## src/rtl/branch_target_buffer.sv

```systemverilog
// branch_target_buffer
//   Fully associative branch target buffer with one 2-bit saturating direction
//   counter per entry. Fetch looks up f_pc combinationally; execute reports each
//   resolved branch, which trains the counter, refreshes the target on taken
//   hits and allocates a new entry on taken misses.
//
//   Optional build macro: BTB_BYPASS_EN
//     When defined, a fetch lookup whose PC equals the PC being updated by
//     execute in the same cycle sees the post-update entry state. When
//     undefined, fetch always sees registered state and there is no x_* -> f_*
//     path.
//
// Ports
//   clk              clock
//   rst_n            synchronous active-low reset
//   f_pc             fetch PC to predict for
//   f_predict_addr   predicted target, 0 on miss
//   f_predict_valid  hit and counter predicts taken
//   f_hit            f_pc present in a valid entry
//   x_valid          execute reports a resolved branch this cycle
//   x_pc             PC of the resolved branch
//   x_taken          branch outcome
//   x_target         actual target of the resolved branch
//   x_mispredict     registered; high one cycle after a mispredicted x_valid
module branch_target_buffer #(
  parameter int unsigned ADDR_W  = 32,
  parameter int unsigned ENTRIES = 4
) (
  input  logic              clk,
  input  logic              rst_n,
  input  logic [ADDR_W-1:0] f_pc,
  output logic [ADDR_W-1:0] f_predict_addr,
  output logic              f_predict_valid,
  output logic              f_hit,
  input  logic              x_valid,
  input  logic [ADDR_W-1:0] x_pc,
  input  logic              x_taken,
  input  logic [ADDR_W-1:0] x_target,
  output logic              x_mispredict
);

  localparam int unsigned IDX_W = (ENTRIES > 1) ? $clog2(ENTRIES) : 1;
  localparam logic [IDX_W-1:0] LastIdx = IDX_W'(ENTRIES - 1);

  // Counter encoding: 00 strong-NT, 01 weak-NT, 10 weak-T, 11 strong-T.
  localparam logic [1:0] CntReset = 2'b01;
  localparam logic [1:0] CntAlloc = 2'b10;

  // Table state
  logic [ENTRIES-1:0] valid_q, valid_d;
  logic [ADDR_W-1:0]  tag_q    [ENTRIES];
  logic [ADDR_W-1:0]  tag_d    [ENTRIES];
  logic [ADDR_W-1:0]  target_q [ENTRIES];
  logic [ADDR_W-1:0]  target_d [ENTRIES];
  logic [1:0]         cnt_q    [ENTRIES];
  logic [1:0]         cnt_d    [ENTRIES];
  logic [IDX_W-1:0]   repl_ptr_q, repl_ptr_d;
  logic               mispredict_q, mispredict_d;

  // Execute-side lookup and victim selection
  logic             x_hit;
  logic [IDX_W-1:0] x_idx;
  logic             inv_found;
  logic [IDX_W-1:0] inv_idx;
  logic             x_pred_taken;

  function automatic logic [1:0] cnt_train(input logic [1:0] cnt, input logic taken);
    logic [1:0] res;
    res = cnt;
    if (taken) begin
      if (cnt != 2'b11) res = cnt + 2'b01;
    end else begin
      if (cnt != 2'b00) res = cnt - 2'b01;
    end
    return res;
  endfunction

  always_comb begin
    x_hit     = 1'b0;
    x_idx     = '0;
    inv_found = 1'b0;
    inv_idx   = '0;
    // Lowest index wins on both searches.
    for (int i = 0; i < ENTRIES; i++) begin
      if (!x_hit && valid_q[i] && (tag_q[i] == x_pc)) begin
        x_hit = 1'b1;
        x_idx = IDX_W'(i);
      end
      if (!inv_found && !valid_q[i]) begin
        inv_found = 1'b1;
        inv_idx   = IDX_W'(i);
      end
    end
  end

  assign x_pred_taken = x_hit && cnt_q[x_idx][1];

  // Next-state for the table
  always_comb begin
    valid_d      = valid_q;
    tag_d        = tag_q;
    target_d     = target_q;
    cnt_d        = cnt_q;
    repl_ptr_d   = repl_ptr_q;
    mispredict_d = 1'b0;

    if (x_valid) begin
      mispredict_d = (x_pred_taken != x_taken);
      if (x_hit) begin
        cnt_d[x_idx] = cnt_train(cnt_q[x_idx], x_taken);
        if (x_taken) begin
          target_d[x_idx] = x_target;
        end
      end else if (x_taken) begin
        if (inv_found) begin
          valid_d[inv_idx]  = 1'b1;
          tag_d[inv_idx]    = x_pc;
          target_d[inv_idx] = x_target;
          cnt_d[inv_idx]    = CntAlloc;
        end else begin
          valid_d[repl_ptr_q]  = 1'b1;
          tag_d[repl_ptr_q]    = x_pc;
          target_d[repl_ptr_q] = x_target;
          cnt_d[repl_ptr_q]    = CntAlloc;
          // Explicit wrap so non-power-of-two table sizes cycle correctly.
          repl_ptr_d = (repl_ptr_q == LastIdx) ? '0 : repl_ptr_q + IDX_W'(1);
        end
      end
    end
  end

  always_ff @(posedge clk) begin
    if (!rst_n) begin
      valid_q      <= '0;
      repl_ptr_q   <= '0;
      mispredict_q <= 1'b0;
      for (int i = 0; i < ENTRIES; i++) begin
        tag_q[i]    <= '0;
        target_q[i] <= '0;
        cnt_q[i]    <= CntReset;
      end
    end else begin
      valid_q      <= valid_d;
      tag_q        <= tag_d;
      target_q     <= target_d;
      cnt_q        <= cnt_d;
      repl_ptr_q   <= repl_ptr_d;
      mispredict_q <= mispredict_d;
    end
  end

  assign x_mispredict = mispredict_q;

  // Fetch-side view of the table
  logic [ENTRIES-1:0] fv_valid;
  logic [ADDR_W-1:0]  fv_tag    [ENTRIES];
  logic [ADDR_W-1:0]  fv_target [ENTRIES];
  logic [1:0]         fv_cnt    [ENTRIES];

`ifdef BTB_BYPASS_EN
  logic bypass;
  assign bypass = rst_n && x_valid && (x_pc == f_pc);

  always_comb begin
    if (bypass) begin
      fv_valid  = valid_d;
      fv_tag    = tag_d;
      fv_target = target_d;
      fv_cnt    = cnt_d;
    end else begin
      fv_valid  = valid_q;
      fv_tag    = tag_q;
      fv_target = target_q;
      fv_cnt    = cnt_q;
    end
  end
`else
  always_comb begin
    fv_valid  = valid_q;
    fv_tag    = tag_q;
    fv_target = target_q;
    fv_cnt    = cnt_q;
  end
`endif

  logic [IDX_W-1:0] f_idx;

  always_comb begin
    f_hit = 1'b0;
    f_idx = '0;
    for (int i = 0; i < ENTRIES; i++) begin
      if (!f_hit && fv_valid[i] && (fv_tag[i] == f_pc)) begin
        f_hit = 1'b1;
        f_idx = IDX_W'(i);
      end
    end
  end

  assign f_predict_valid = f_hit && fv_cnt[f_idx][1];
  assign f_predict_addr  = f_hit ? fv_target[f_idx] : '0;

endmodule

```

## config.mk

```make
export PLATFORM = ihp-sg13g2
export DESIGN_NAME = branch_target_buffer
export DESIGN_NICKNAME = d
export VERILOG_FILES = /design/src/rtl/branch_target_buffer.sv
export SDC_FILE = /design/constraint.sdc
export NUM_CORES = 1
export LEC_CHECK = 0
export ABC_AREA = 1
export BUFFER_PORTS_ARGS = -buffer_cell sg13g2_buf_2
export CORE_MARGIN = 20
export CORE_UTILIZATION = 45
export CTS_CLUSTER_DIAMETER = 30
export DETAILED_ROUTE_END_ITERATION = 10
export PLACE_DENSITY = 0.73
export SKIP_LAST_GASP = 1
export SYNTH_ARGS = -nofsm -noshare
export SYNTH_HDL_FRONTEND = slang
export SYNTH_SLANG_ARGS = --single-unit
```

## constraint.sdc

```tcl
create_clock -name clk -period 3.1 [get_ports clk]
set_input_delay 0.31 -clock clk [delete_from_list [all_inputs] [get_ports clk]]
set_output_delay 0.31 -clock clk [all_outputs]
set_load 0.005 [all_outputs]
```

# Word level (Yosys, flattened, before mapping)
# Cells that the tools add are included.
dict set report op_classes {
  shifts 0
  n_bitwise 14
  n_addsub 3
  n_div 0
  n_mul 0
  n_mux 68
  reduce_logical 42
  eq_ne 11
  n_lt_le_gt_ge 11
}
# op count
set op_table {}
lappend op_table {{128-bit bitwise mux} 5}
lappend op_table {{128-bit two-way mux} 5}
lappend op_table {{32-bit equality test} 8}
lappend op_table {{32-bit demux with 2-bit select} 3}
lappend op_table {{32-bit two-way mux} 6}
lappend op_table {{32-bit binary-select mux with 2-bit select} 1}
lappend op_table {{2-bit two-way mux} 19}
lappend op_table {{1-bit logical AND} 24}
lappend op_table {{8-bit two-way mux} 3}
lappend op_table {{1-bit two-way mux} 17}
lappend op_table {{4-bit bitwise OR} 4}
lappend op_table {{2-bit demux with 2-bit select} 3}
lappend op_table {{3-bit greater-or-equal comparator, second input constant} 4}
lappend op_table {{2-bit NOT with 3-bit output} 4}
lappend op_table {{1-bit logical NOT} 11}
lappend op_table {{3-bit by 1-bit < comparator with 1-bit output, second input constant} 3}
lappend op_table {{4-bit bitwise AND} 2}
lappend op_table {{2-bit binary-select mux with 2-bit select} 2}
lappend op_table {{8-bit bitwise mux} 1}
lappend op_table {{4-bit NOT} 2}
lappend op_table {{2-bit by 3-bit < comparator with 1-bit output, second input constant} 2}
lappend op_table {{2-bit AND reduction} 3}
lappend op_table {{2-bit by 1-bit adder with 2-bit output, second input constant} 2}
lappend op_table {{1-bit demux with 2-bit select} 2}
lappend op_table {{other kinds (10)} 13}
dict set report totals {
  register_bits 271
  output_inout_bits 35
  latchBits 0
  input_bits 100
  mem_bits_ro 0
  memories 0
  word_cells 164
  ramBits 0
}

# Depth between registers and ports, before layout
# Gate-level depths: netlist (run 1).
dict set report depth {
  ltp_word 26
  depth_mapped 23
}

# Least setup slack after synthesis (run 1)
# OpenSTA, ideal clock, no wires.
dict set report synth_path {
  path_kind {input-to-output}
  from {input f_pc[27]}
  to {output f_predict_addr[14]}
  setup_slack_ps 1240
  t_arrival_ps 1550
  path_buffers 4
  path_stages 13
  cell_sequence {buf_1 > xnor2_1 > and3_1 > nand4_1 > nor4_2 > nand2b_1 > nand3_1 > buf_2 > buf_8 > buf_8 > a21oi_1 > o21ai_1 > a21oi_1}
}
dict set report synth_between {
  elab_chain_len 20
  word_cells_on_any_way 26
  classes_between {eq/ne (4); mux (11); bitwise (1); reduce/logical (10)}
}
# element line
set synth_rtl {}
lappend synth_rtl {{start: declaration} 31} ;# input logic [ADDR_W-1:0] f_pc,
lappend synth_rtl {{32-bit equality test} 192} ;# if (!f_hit && fv_valid[i] && (fv_tag[i] == f_pc)) begin
lappend synth_rtl {{1-bit logical AND} 192}
lappend synth_rtl {{1-bit two-way mux} 192}
lappend synth_rtl {{1-bit logical NOT} 192}
lappend synth_rtl {{1-bit logical AND (2 in a row)} 192}
lappend synth_rtl {{1-bit two-way mux} 192}
lappend synth_rtl {{1-bit logical NOT} 192}
lappend synth_rtl {{1-bit logical AND (2 in a row)} 192}
lappend synth_rtl {{1-bit two-way mux} 192}
lappend synth_rtl {{1-bit logical NOT} 192}
lappend synth_rtl {{1-bit logical AND (2 in a row)} 192}
lappend synth_rtl {{2-bit two-way mux} 192}
lappend synth_rtl {{2-bit NOT with 3-bit output (implied by the code)} 200} ;# assign f_predict_addr = f_hit ? fv_target[f_idx] : '0;
lappend synth_rtl {{32-bit binary-select mux with 2-bit select} 200}
lappend synth_rtl {{32-bit two-way mux (implied by the code) (2 in a row)} 200}
lappend synth_rtl {{32-bit two-way mux *} 200}
lappend synth_rtl {{end: declaration} 32} ;# output logic [ADDR_W-1:0] f_predict_addr,
# Every way passes the cells marked *; elsewhere a longest branch is shown, timed or not. The select of a mux whose other input is x is not followed.

# Worst setup path after layout (run 1)
dict set report layout_path {
  from {register tag_q, in the netlist fv_tag[30]}
  to {output f_predict_addr[23]}
}
dict set report layout_between {
  elab_chain_len 8
  word_cells_on_any_way 9
  classes_between {eq/ne (1); mux (6); bitwise (1); reduce/logical (1)}
}
# element line
set layout_rtl {}
lappend layout_rtl {{start: declaration} 51} ;# logic [ADDR_W-1:0] tag_q [ENTRIES];
lappend layout_rtl {{start signal: assignment} 144} ;# tag_q <= tag_d;
lappend layout_rtl {{32-bit equality test *} 192}
lappend layout_rtl {{1-bit logical AND *} 192}
lappend layout_rtl {{2-bit two-way mux} 192}
lappend layout_rtl {{2-bit NOT with 3-bit output (implied by the code)} 200}
lappend layout_rtl {{32-bit binary-select mux with 2-bit select} 200}
lappend layout_rtl {{32-bit two-way mux (implied by the code) (2 in a row)} 200}
lappend layout_rtl {{32-bit two-way mux *} 200}
# Marked as above.

==> reports/metrics.cfg, run 1 <==
[run_status]
status = complete, but fails checks
failed_checks = fanout limit

[clock_network]
clockBufferDepth = 3
tritoncts_clock_tree = done
cts_htree_levels = 4
clk_transition_reported_paths_ns = 0.02
cts_inserted_buffers = 104
tritoncts_num_sinks = 271
worstSkewPairLatency_ns = 0.33
root_buffer = sg13g2_buf_16

[yosys]
synth.most_common_cell = sg13g2_a21oi_1
synth.area.top_cells = sg13g2_dfrbpq_1 (38%), sg13g2_a21oi_1 (9.4%), sg13g2_o21ai_1 (6.7%)
seq_area_frac_synth = 0.379
post_synth_inst_count = 2576
synth.yosys.warnings = 1
synthDominantCellAreaShare = 0.379
synthTopCellsByCount = sg13g2_a21oi_1 (362), sg13g2_inv_1 (301), sg13g2_dfrbpq_1 (271)
synthFlopType = sg13g2_dfrbpq_1
ys_seq_elements = 271
synthDistinctLibCells = 39
synth_area_leader_cell = sg13g2_dfrbpq_1
cell_area_synth_um2 = 35100
post_synth.cell_area_avg_um2 = 13.6

[floorplanning]
core_region_area_um2 = 77000
n_tap_cell = 0
floorplan.die_area_um2 = 102000
die_x_um = 319
start_util = 0.456
die-height_um = 319
io-pin-count = 135
placement_rows = 73

[timing]
finalHoldViolCount = 0
achievable-frequency_mhz = 340
slew_headroom = 0.801
finalCriticalPeriod_ns = 2.94
worst_slew_pin_slew_ns = 0.499
setup_repair_after_global_routing_missed_its_margin = no
setup_tns_ns = 0
setup_viol = 0
fin_ws_ns = 0.158
maxSlewViolCount = 0
drv_fanout = 1
clock-skew-final_ns = 0.0167
fin_crit_sh = 0.949

[power_and_ir_drop]
cellPowerDensity_nw_per_um2 = 315
power_frac_seq = 0.371
ir_worst_vdd_mv = 8.96
switching_share_of_total_power = 0.187
power.share.clock = 0.571
pwr-share-comb = 0.058
power.switching_w = 0.00247
static-leakage-power_nw = 2460
power_report.internal_total_w = 0.0107

[detailed_routing]
first_iter_violations = 1958
dr_total_vias = 20400
drt_first_pass_iters = 5
wl_um = 99600
route.detailed.vias_per_inst = 6.49
remaining_drc_errors = 0
routed_wire_length_per_instance_um = 31.7
detail-route-antenna-nets = 0

[place]
pre_cts_ws_ns = 0.295
gp_routability_congestion = 0.735
io_buffers = 134
estimated_wirelength_of_the_detail_placed_design_um = 78900

[final_layout]
antenna_cells = 0
nFillCells = 4282
nets = 3170
syn_to_final_growth_pct = 19.7
seqCellArea_um2 = 13300
layout-drive-gt1-share = 0.155
multiInputGateArea_um2 = 15900

[grt]
grt_start_max_net_pins = 17
globalRouteOverflowTotal = 0
wire_length_of_the_first_global_routing_pass_um = 146000
track_usage = 0.125
first_global_vias = 19000
antenna_violations_before_repair = 0

[worst_hold_path]
hold_path.class = input port to register
hold_path_depth = 3
hold_end = fv_target[67]
timing.hold.worst.start = x_target[3]

[worst_setup_path]
ff2ff_setup_slack_ns = 0.73
timing.critical_path.fanout_max = 8
timing.critical_path.required_ns = 2.79
reg2reg_to = fv_target[68]
timing.critical_path.arrival_ns = 2.63
reg2reg_from = fv_valid[0]
cp-end-kind = primary output
reg2reg_depth = 20
start_kind = register
type_of_the_setup_path_with_the_least_slack = register to primary output

[run]
max_capacitance_violation_count = 0

[worst max-delay path by stage]
stage,slack [ns],startpoint,end,cells past startpoint
floorplan,1.24,f_pc[27],f_predict_addr[14],13
global placement,0.34,f_pc[2],f_predict_addr[20],16
detailed placement,0.29,f_pc[2],f_predict_addr[22],16
CTS,0.13,fv_tag[30],f_predict_addr[31],16
global route,0.02,fv_tag[30],f_predict_addr[30],15
finish,0.16,fv_tag[30],f_predict_addr[23],15
[repair_timing]
item | CTS | global route
resized for setup | 0 | 1
hold buffers | 0 | 0
setup endpoints to repair | 0 | 25
setup buffers | 0 | 0
[power by group through the flow]
stage / clock network [W] / logic (W) / registers, W
floorplan: 0 / 0.000565 / 0.00490
global placement: 0 / 0.000708 / 0.00493
detailed placement: 0 / 0.000718 / 0.00493
CTS: 0.00755 / 0.000726 / 0.00490
global route: 0.00774 / 0.000818 / 0.00490
finish: 0.00754 / 0.000763 / 0.00490
[state kept, by name, summed over array words and instances (netlist names)]
name / cells
fv_tag: 128
cnt_q: 8
x_mispredict: 1
fv_target: 128
repl_ptr_q: 2
fv_valid: 4
[critical path, cell delays in order, from the launching register on]
cell and delay (ns):
sg13g2_dfrbpq_1 0.23, sg13g2_inv_1 0.14, sg13g2_nand2_1 0.14, sg13g2_o21ai_1 0.07, sg13g2_nor4_1 0.15, sg13g2_nand4_1 0.18, sg13g2_nor4_2 0.21, sg13g2_nand2b_1 0.12
sg13g2_nand3_1 0.20, sg13g2_buf_8 0.16, sg13g2_buf_1 0.16, sg13g2_buf_1 0.19, sg13g2_a21oi_1 0.10, sg13g2_o21ai_1 0.07, sg13g2_a21oi_1 0.10, sg13g2_buf_2 0.10
[logic make-up after synthesis]
kind of cell / synth area share
simple gates: 0.235
compound gates: 0.179
buf+inv: 0.168
flops: 0.379
xor+xnor: 0.0397
other cells: 0.000207
[metal layers]
layer	global-route usage	wire length (um)
Metal2	0.295	43100
Metal3	0.188	40800
Metal4	0.0273	13700
Metal5	0.00422	1980
[layout make-up]
| cell class | count | share of cell area |
|---|---|---|
| clock buffers | 127 | 0.130 |
| multi-input cells | 1714 | 0.379 |
| clock inverters | 49 | 0.00769 |
| tie cells | 271 | 0.0469 |
| flip-flops and latches | 271 | 0.316 |
| inverters | 365 | 0.0525 |
| repair buffers | 343 | 0.0674 |
[metrics by stage]
step            util  instance area, um2  instances  hold slack, ns  power (W)
2_1_floorplan      -               37000       2846           0.268    0.00546
3_3_place_gp   0.470               36200       2964           0.278    0.00563
3_5_place_dp   0.470               36200       2964           0.280    0.00564
4_1_cts        0.545               42000       3140           0.149     0.0132
5_1_grt        0.545               42000       3140           0.134     0.0135
6_report       0.545               42000       3140           0.201     0.0132
[cells in the final DEF, fill, tap and decap left out, types with 66 or more instances in the layout]
cell type	n
sg13g2_nor2_1	264
sg13g2_nand2_1	247
sg13g2_nand3_1	94
sg13g2_inv_1	321
sg13g2_buf_2	159
sg13g2_a21oi_1	362
sg13g2_buf_16	113
sg13g2_inv_2	70
sg13g2_buf_1	178
sg13g2_o21ai_1	260
sg13g2_dfrbpq_1	271
sg13g2_tiehi	271
sg13g2_xnor2_1	66
Note: power is estimated with default switching activity, not from simulation.
==> inputs of run 2 (changes only) <==
ABC_AREA = 0   (was 1)
CORE_UTILIZATION = 65   (was 45)
PLACE_DENSITY = 0.95   (was 0.73)
==> reports/metrics.cfg, run 2 <==
[worst_setup_path]
timing.critical_path.arrival_ns = 2.76  ; was 2.63 ns
timing.critical_path.fanout_max = 8  ; unchanged
path_cells = xnor2_1 > nand4_1 > nor4_1 > nand4_1 > nor4_2 > nor2_1 > o21ai_1 > buf_2 > buf_2 > buf_1 > mux2_1 > a21o_1 > buf_2  ; was inv_1 > nand2_1 > o21ai_1 > nor4_1 > nand4_1 > nor4_2 > nand2b_1 > nand3_1 > buf_8 > buf_1 > buf_1 > a21oi_1 > o21ai_1 > a21oi_1 > buf_2
worst_setup_path_startpoint = fv_tag[55]  ; was fv_tag[30]
timing.critical_path.max_delay_family = simple AND/OR/NAND/NOR gates  ; unchanged
cp-end-kind = primary output  ; unchanged
critical-path-top-cell-by-count = sg13g2_buf_2
type_of_the_setup_path_with_the_least_slack = register to primary output  ; unchanged
reg2reg_from = fv_tag[35]  ; was fv_valid[0]
timing.critical_path.required_ns = 2.79  ; about the same
critical_path.slowest_cell = sg13g2_dfrbpq_1  ; unchanged
start_kind = register  ; unchanged
cp_slowest_stage_delay_ns = 0.25  ; was 0.23 ns
worstPathBufferInverterCount = 4  ; was 5

[timing]
finalHoldViolCount = 0  ; unchanged
finalCriticalPeriod_ns = 3.07  ; was 2.94 ns
hold-worst-slack_ns = 0.112  ; was 0.201 ns
achievable-frequency_mhz = 326  ; was 340 MHz
worst_slew_pin_slew_ns = 0.635  ; was 0.499 ns
maxSlewViolCount = 0  ; unchanged
drv_fanout = 1  ; unchanged
fin_ws_ns = 0.0284  ; was 0.158 ns
slew_headroom = 0.747  ; was 0.801
clock-skew-final_ns = 0.0151  ; was 0.0167 ns
setup_viol = 0  ; unchanged
fin_crit_sh = 0.991  ; was 0.949

[detailed_routing]
remaining_drc_errors = 0  ; unchanged
detail-route-antenna-nets = 0  ; unchanged
routed_wire_length_per_instance_um = 38.2  ; was 31.7 um
drt_first_pass_iters = 5  ; unchanged
wl_um = 90100  ; was 99600 um
route.metal3.wl_um = 33800  ; was 40800 um
dr_wl_metal4_um = 15600  ; was 13700 um
first_iter_violations = 2324  ; was 1958
route.detailed.vias_per_inst = 7.19  ; was 6.49
top_signal_layer_used = Metal5  ; unchanged
dr_total_vias = 17000  ; was 20400
detail_route.wirelength.metal2_um = 39600  ; was 43100 um

[yosys]
synth_comb_area_leader = simple AND/OR/NAND/NOR gates  ; unchanged
synth.most_common_cell = sg13g2_dfrbpq_1  ; was sg13g2_a21oi_1
cell_area_synth_um2 = 30300  ; was 35100 um2
synth.area.top_cells = sg13g2_dfrbpq_1 (44%), sg13g2_a21oi_1 (7.3%), sg13g2_xnor2_1 (7.1%)  ; was sg13g2_dfrbpq_1 (38%), sg13g2_a21oi_1 (9.4%), sg13g2_o21ai_1 (6.7%)
synth.yosys.warnings = 1  ; unchanged
ys_seq_elements = 271  ; unchanged
yosys.area_share.xor_xnor = 0.123  ; was 0.0397
synthDominantCellAreaShare = 0.438  ; was 0.379
synthMuxAreaShare = 0.0587  ; was 0
synth_area_leader_cell = sg13g2_dfrbpq_1  ; unchanged
post_synth.cell_area_avg_um2 = 16.6  ; was 13.6 um2
synthSimpleGateAreaFrac = 0.188  ; was 0.235
synthTopCellsByCount = sg13g2_dfrbpq_1 (271), sg13g2_a21oi_1 (243), sg13g2_nand2_1 (242)  ; was sg13g2_a21oi_1 (362), sg13g2_inv_1 (301), sg13g2_dfrbpq_1 (271)
synth_compound_area_frac = 0.106  ; was 0.179
post_synth_inst_count = 1832  ; was 2576
synthDistinctLibCells = 35  ; was 39
seq_area_frac_synth = 0.438  ; was 0.379
synthFlopType = sg13g2_dfrbpq_1  ; unchanged

[place]
place.detailed.instances = 2203  ; was 2964
gp_routability_congestion = 0.601  ; was 0.735
estimated_wirelength_of_the_detail_placed_design_um = 54900  ; was 78900 um
pre_cts_ws_ns = 0.281  ; was 0.295 ns
io_buffers = 134  ; unchanged

[clock_network]
root_buffer = sg13g2_buf_8  ; was sg13g2_buf_16
cts_inserted_buffers = 90  ; was 104
tritoncts_num_sinks = 271  ; unchanged
worstSkewPairLatency_ns = 0.41  ; was 0.33 ns
clk_transition_reported_paths_ns = 0.02  ; about the same
clockBufferDepth = 3  ; unchanged
postCtsHoldBufs = 0  ; unchanged
tritoncts_clock_tree = done  ; unchanged
cts_htree_levels = 4  ; unchanged

[power_and_ir_drop]
power.switching_w = 0.00220  ; was 0.00247 W
power_frac_seq = 0.402  ; was 0.371
ir_worst_vdd_mv = 9.17  ; was 8.96 mV
power_report.internal_total_w = 0.00987  ; was 0.0107 W
power.share.clock = 0.552  ; was 0.571
cellPowerDensity_nw_per_um2 = 324  ; was 315 nW/um2
static-leakage-power_nw = 888  ; was 2460 nW
total_power_w = 0.0121  ; was 0.0132 W
pwr-share-comb = 0.046  ; was 0.058
switching_share_of_total_power = 0.182  ; was 0.187

[worst_hold_path]
timing.hold.worst.start = x_target[3]  ; unchanged
hold_path.class = input port to register  ; unchanged

[floorplanning]
core_region_area_um2 = 45600  ; was 77000 um2
placement_rows = 56  ; was 73
floorplan.die_area_um2 = 65500  ; was 102000 um2
die-height_um = 256  ; was 319 um
n_tap_cell = 0  ; unchanged
die_x_um = 256  ; was 319 um
io-pin-count = 135  ; unchanged
start_util = 0.665  ; was 0.456

[grt]
track_usage = 0.177  ; was 0.125
wire_length_of_the_first_global_routing_pass_um = 130000  ; was 146000 um
first_global_vias = 16100  ; was 19000
grt_start_max_net_pins = 17  ; unchanged
antenna_violations_before_repair = 0  ; unchanged
globalRouteOverflowTotal = 0  ; unchanged

[final_layout]
finalNonFillerCells = 2359  ; was 3140
syn_to_final_growth_pct = 22.9  ; was 19.7%
antenna_cells = 0  ; unchanged
layout-drive-gt1-share = 0.132  ; was 0.155
nets = 2399  ; was 3170
commonest_cells_after_routing_fill_and_taps_aside = sg13g2_dfrbpq_1 (271), sg13g2_tiehi (271), sg13g2_a21oi_1 (243)  ; was sg13g2_a21oi_1 (362), sg13g2_inv_1 (321), sg13g2_dfrbpq_1 (271), sg13g2_tiehi (271), sg13g2_nor2_1 (264)

[run_status]
failed_checks = fanout limit  ; unchanged
status = complete, but fails checks  ; unchanged

[run]
max_capacitance_violation_count = 0  ; unchanged

==> run 2: worst min-delay path, stage by stage <==
cell            delay [ns]
sg13g2_buf_2          0.08
sg13g2_nand2_1        0.04
sg13g2_a21oi_1        0.05
==> run 2: final cells by class <==
class	count	area, um2
Sequential cell	271	13300
Clock inverter	42	294
Timing Repair Buffer	302	2540
Multi-Input combinational cell	1348	14400
Tie cell	271	1970
Clock buffer	110	4680
Inverter	15	81.6
Fill cell	1344	8350
==> run 2: kinds of logic (layout without fill, tap and decap cells) <==
logic type,Yosys count,in the layout
and+or+nand+nor,655,655
DFF,271,271
muxes,98,98
xor gates and xnor gates,256,256
other,1,271
buffers and inverters,212,469
AOI/OAI and AO/OA,339,339
==> run 2: per-stage QoR <==
stage	util	instance area, um2	setup TNS, ns
finish	0.817	37300	0
global route	0.817	37300	-0.0117
detailed placement	0.706	32200	0
floorplan	-	32300	0
CTS	0.816	37200	-0.0150
global placement	0.706	32200	0
==> run 2: per-layer routing <==
layer   up-vias  global-route usage
Metal1     7035                   -
Metal2     7858               0.440
Metal3     1918               0.236
Metal4      145              0.0576
Metal5        -             0.00258
==> run 2: power groups by stage <==
stage	registers, W	logic [W]	clock network, W
after floorplan	0.00487	0.000383	0
after global placement	0.00488	0.000465	0
after detailed placement	0.00488	0.000479	0
after CTS	0.00485	0.000510	0.00663
after global routing	0.00486	0.000577	0.00681
final	0.00485	0.000553	0.00667
==> run 2: worst paths after layout <==
| kind | end | slack, ns | depth (start not counted) |
|---|---|---|---|
| setup / recovery | f_predict_addr[9] | 0.03 | 13 |
| hold / removal | fv_target[3] | 0.11 | 3 |
| setup reg to reg | fv_target[38] | 0.17 | 10 |
| hold reg to reg | fv_target[44] | 0.31 | 2 |
==> run 2: what timing repair did <==
action,CTS,global route
endpoints found under the setup margin,17,30
resized for setup,4,5
pin swaps,0,5
setup buffers,2,2
==> inputs of run 3 (changes only) <==
RECOVER_POWER = 25   (was default)
REMOVE_ABC_BUFFERS = 1   (was default)
==> reports/metrics.cfg, run 3 (synthesized netlist as in run 2, its figures left out) <==
[detailed_routing]
detail_route.wirelength.metal2_um = 41700  ; was 39600 um
route.metal3.wl_um = 35600  ; was 33800 um
remaining_drc_errors = 0  ; unchanged
routed_wire_length_per_instance_um = 42.4  ; was 38.2 um
dr_total_vias = 18200  ; was 17000
detail-route-antenna-nets = 0  ; unchanged
route.detailed.vias_per_inst = 7.71  ; was 7.19
first_iter_violations = 2642  ; was 2324
wl_um = 100000  ; was 90100 um
drt_first_pass_iters = 6  ; was 5
dr_wl_metal4_um = 21700  ; was 15600 um

[timing]
achievable-frequency_mhz = 312  ; was 326 MHz
slew_headroom = 0.774  ; was 0.747
hold-worst-slack_ns = 0.116  ; was 0.112 ns
fin_crit_sh = 1.03  ; was 0.991
finalCriticalPeriod_ns = 3.21  ; was 3.07 ns
setup_viol = 36  ; was 0
clock-skew-final_ns = 0.0190  ; was 0.0151 ns
fin_ws_ns = -0.108  ; was 0.0284 ns
drv_fanout = 1  ; unchanged
worst_slew_pin_slew_ns = 0.566  ; was 0.635 ns
finalHoldViolCount = 0  ; unchanged
maxSlewViolCount = 0  ; unchanged

[final_layout]
nFillCells = 1289  ; was 1344
syn_to_final_growth_pct = 23.2  ; was 22.9%
finished_layout_cell_area_um2 = 37300  ; about the same
antenna_cells = 0  ; unchanged
finalNonFillerCells = 2362  ; was 2359
nets = 2412  ; was 2399
layout-drive-gt1-share = 0.130  ; was 0.132
commonest_cells_after_routing_fill_and_taps_aside = sg13g2_dfrbpq_1 (271), sg13g2_tiehi (271), sg13g2_a21oi_1 (243), sg13g2_nand2_1 (243), sg13g2_buf_2 (154)  ; was sg13g2_dfrbpq_1 (271), sg13g2_tiehi (271), sg13g2_a21oi_1 (243)

[clock_network]
cts_htree_levels = 4  ; unchanged
worstSkewPairLatency_ns = 0.41  ; about the same
clockBufferDepth = 3  ; unchanged
clk_transition_reported_paths_ns = 0.02  ; about the same
tritoncts_clock_tree = done  ; unchanged
cts_inserted_buffers = 95  ; was 90
root_buffer = sg13g2_buf_8  ; unchanged
tritoncts_num_sinks = 271  ; unchanged

[floorplanning]
die_x_um = 256  ; unchanged
start_util = 0.665  ; unchanged
io-pin-count = 135  ; unchanged
core_region_area_um2 = 45600  ; unchanged
n_tap_cell = 0  ; unchanged
die-height_um = 256  ; unchanged
placement_rows = 56  ; unchanged
floorplan.die_area_um2 = 65500  ; unchanged

[worst_setup_path]
timing.critical_path.required_ns = 2.79  ; about the same
critical-path-top-cell-by-count = sg13g2_buf_2  ; unchanged
reg2reg_to = fv_target[67]  ; was fv_target[38]
reg2reg_from = fv_tag[32]  ; was fv_tag[35]
path_cells = xnor2_1 > nand4_1 > nor4_1 > and4_1 > nand4_1 > nor2_1 > o21ai_1 > buf_2 > buf_2 > mux2_1 > a21o_1 > buf_2  ; was xnor2_1 > nand4_1 > nor4_1 > nand4_1 > nor4_2 > nor2_1 > o21ai_1 > buf_2 > buf_2 > buf_1 > mux2_1 > a21o_1 > buf_2
critical_path.slowest_cell = sg13g2_nor4_1  ; was sg13g2_dfrbpq_1
ff2ff_setup_slack_ns = -0.02  ; was 0.17 ns
timing.critical_path.fanout_max = 8  ; unchanged
cp-end-kind = primary output  ; unchanged
cp_slowest_stage_delay_ns = 0.29  ; was 0.25 ns
reg2reg_depth = 13  ; was 10
type_of_the_setup_path_with_the_least_slack = register to primary output  ; unchanged
start_kind = register  ; unchanged
timing.critical_path.arrival_ns = 2.90  ; was 2.76 ns

[grt]
grt_start_max_net_pins = 17  ; unchanged
globalRouteOverflowTotal = 0  ; unchanged
wire_length_of_the_first_global_routing_pass_um = 138000  ; was 130000 um
antenna_violations_before_repair = 0  ; unchanged
first_global_vias = 16800  ; was 16100
track_usage = 0.190  ; was 0.177

[run_status]
status = complete, but fails checks  ; unchanged
failed_checks = fanout limit, setup timing  ; was fanout limit

[place]
place.detailed.instances = 2207  ; was 2203
estimated_wirelength_of_the_detail_placed_design_um = 54600  ; was 54900 um
gp_routability_congestion = 0.596  ; was 0.601
pre_cts_ws_ns = 0.191  ; was 0.281 ns
io_buffers = 134  ; unchanged
postPlaceCellArea_um2 = 32200  ; about the same

[worst_hold_path]
hold_path.class = input port to register  ; unchanged
hold_end = fv_target[18]  ; was fv_target[3]
timing.hold.worst.start = x_target[18]  ; was x_target[3]
hold_path_depth = 3  ; unchanged

[power_and_ir_drop]
ir_worst_vdd_mv = 7.65  ; was 9.17 mV
static-leakage-power_nw = 897  ; was 888 nW
cellPowerDensity_nw_per_um2 = 329  ; was 324 nW/um2

[run]
max_capacitance_violation_count = 0  ; unchanged

run 3: changes by cell type in the layout (fill, tap and decap cells not counted), sizes merged:
| cell | change |
|---|---|
| buf | +14 |
| inv | -11 |
run 3: worst max path at each step:
stage / from / to / slack, ns / cells after the start
2_1_floorplan: f_pc[12] / f_predict_addr[0] / -1.66 / 8
3_3_place_gp: f_pc[16] / f_predict_addr[9] / 0.35 / 13
3_5_place_dp: f_pc[2] / f_predict_addr[12] / 0.19 / 13
4_1_cts: fv_tag[83] / f_predict_addr[31] / 0.05 / 12
5_1_grt: fv_tag[18] / f_predict_addr[29] / -0.16 / 12
6_report: fv_tag[18] / f_predict_addr[22] / -0.11 / 12
run 3: what timing repair did:
action,in CTS,in global routing
hold buffers,0,0
setup endpoints to repair,26,29
gates resized for setup,9,13
setup buffers,0,8
pin swaps,1,8
gates cloned,0,0
run 3: metrics by stage:
step | TNS, ns | utilization | total power (W)
2_1_floorplan | -135.29 | - | 0.00514
3_3_place_gp | 0 | 0.706 | 0.00534
3_5_place_dp | 0 | 0.706 | 0.00536
4_1_cts | 0 | 0.817 | 0.0121
5_1_grt | -3.25 | 0.819 | 0.0124
6_report | -1.86 | 0.819 | 0.0123
run 3: power by group:
group | switching, W | internal, W
Combinational | 0.000392 | 0.000187
Sequential | 0.0000444 | 0.00481
Clock | 0.00187 | 0.00499
Total | 0.00231 | 0.00999
run 3: cell type report:
class,instances,area (um2),area share
Clock buffer,116,4830,0.129
Clock inverter,31,200,0.00534
Inverter,15,81.6,0.00219
Multi-Input combinational cell,1348,14400,0.387
Sequential cell,271,13300,0.356
Tie cell,271,1970,0.0527
Timing Repair Buffer,310,2560,0.0685
run 3: worst max-delay path, delay by kind of cell (launching register included):
family / cells / cell delay (ns)
AND/OR/NAND/NOR: 5 / 1.15
buffers and inverters: 3 / 0.41
AO/OA/AOI/OAI: 2 / 0.28
flip-flops: 1 / 0.25
XOR/XNOR: 1 / 0.24
multiplexers: 1 / 0.16
run 3: layer usage:
metal / vias to the layer above / part of all wire / global-route usage
Metal5: - / 0.011 / 0.000633
Metal4: 237 / 0.22 / 0.0763
Metal3: 2453 / 0.36 / 0.240
Metal2: 8475 / 0.42 / 0.477
Metal1: 7049 / - / -
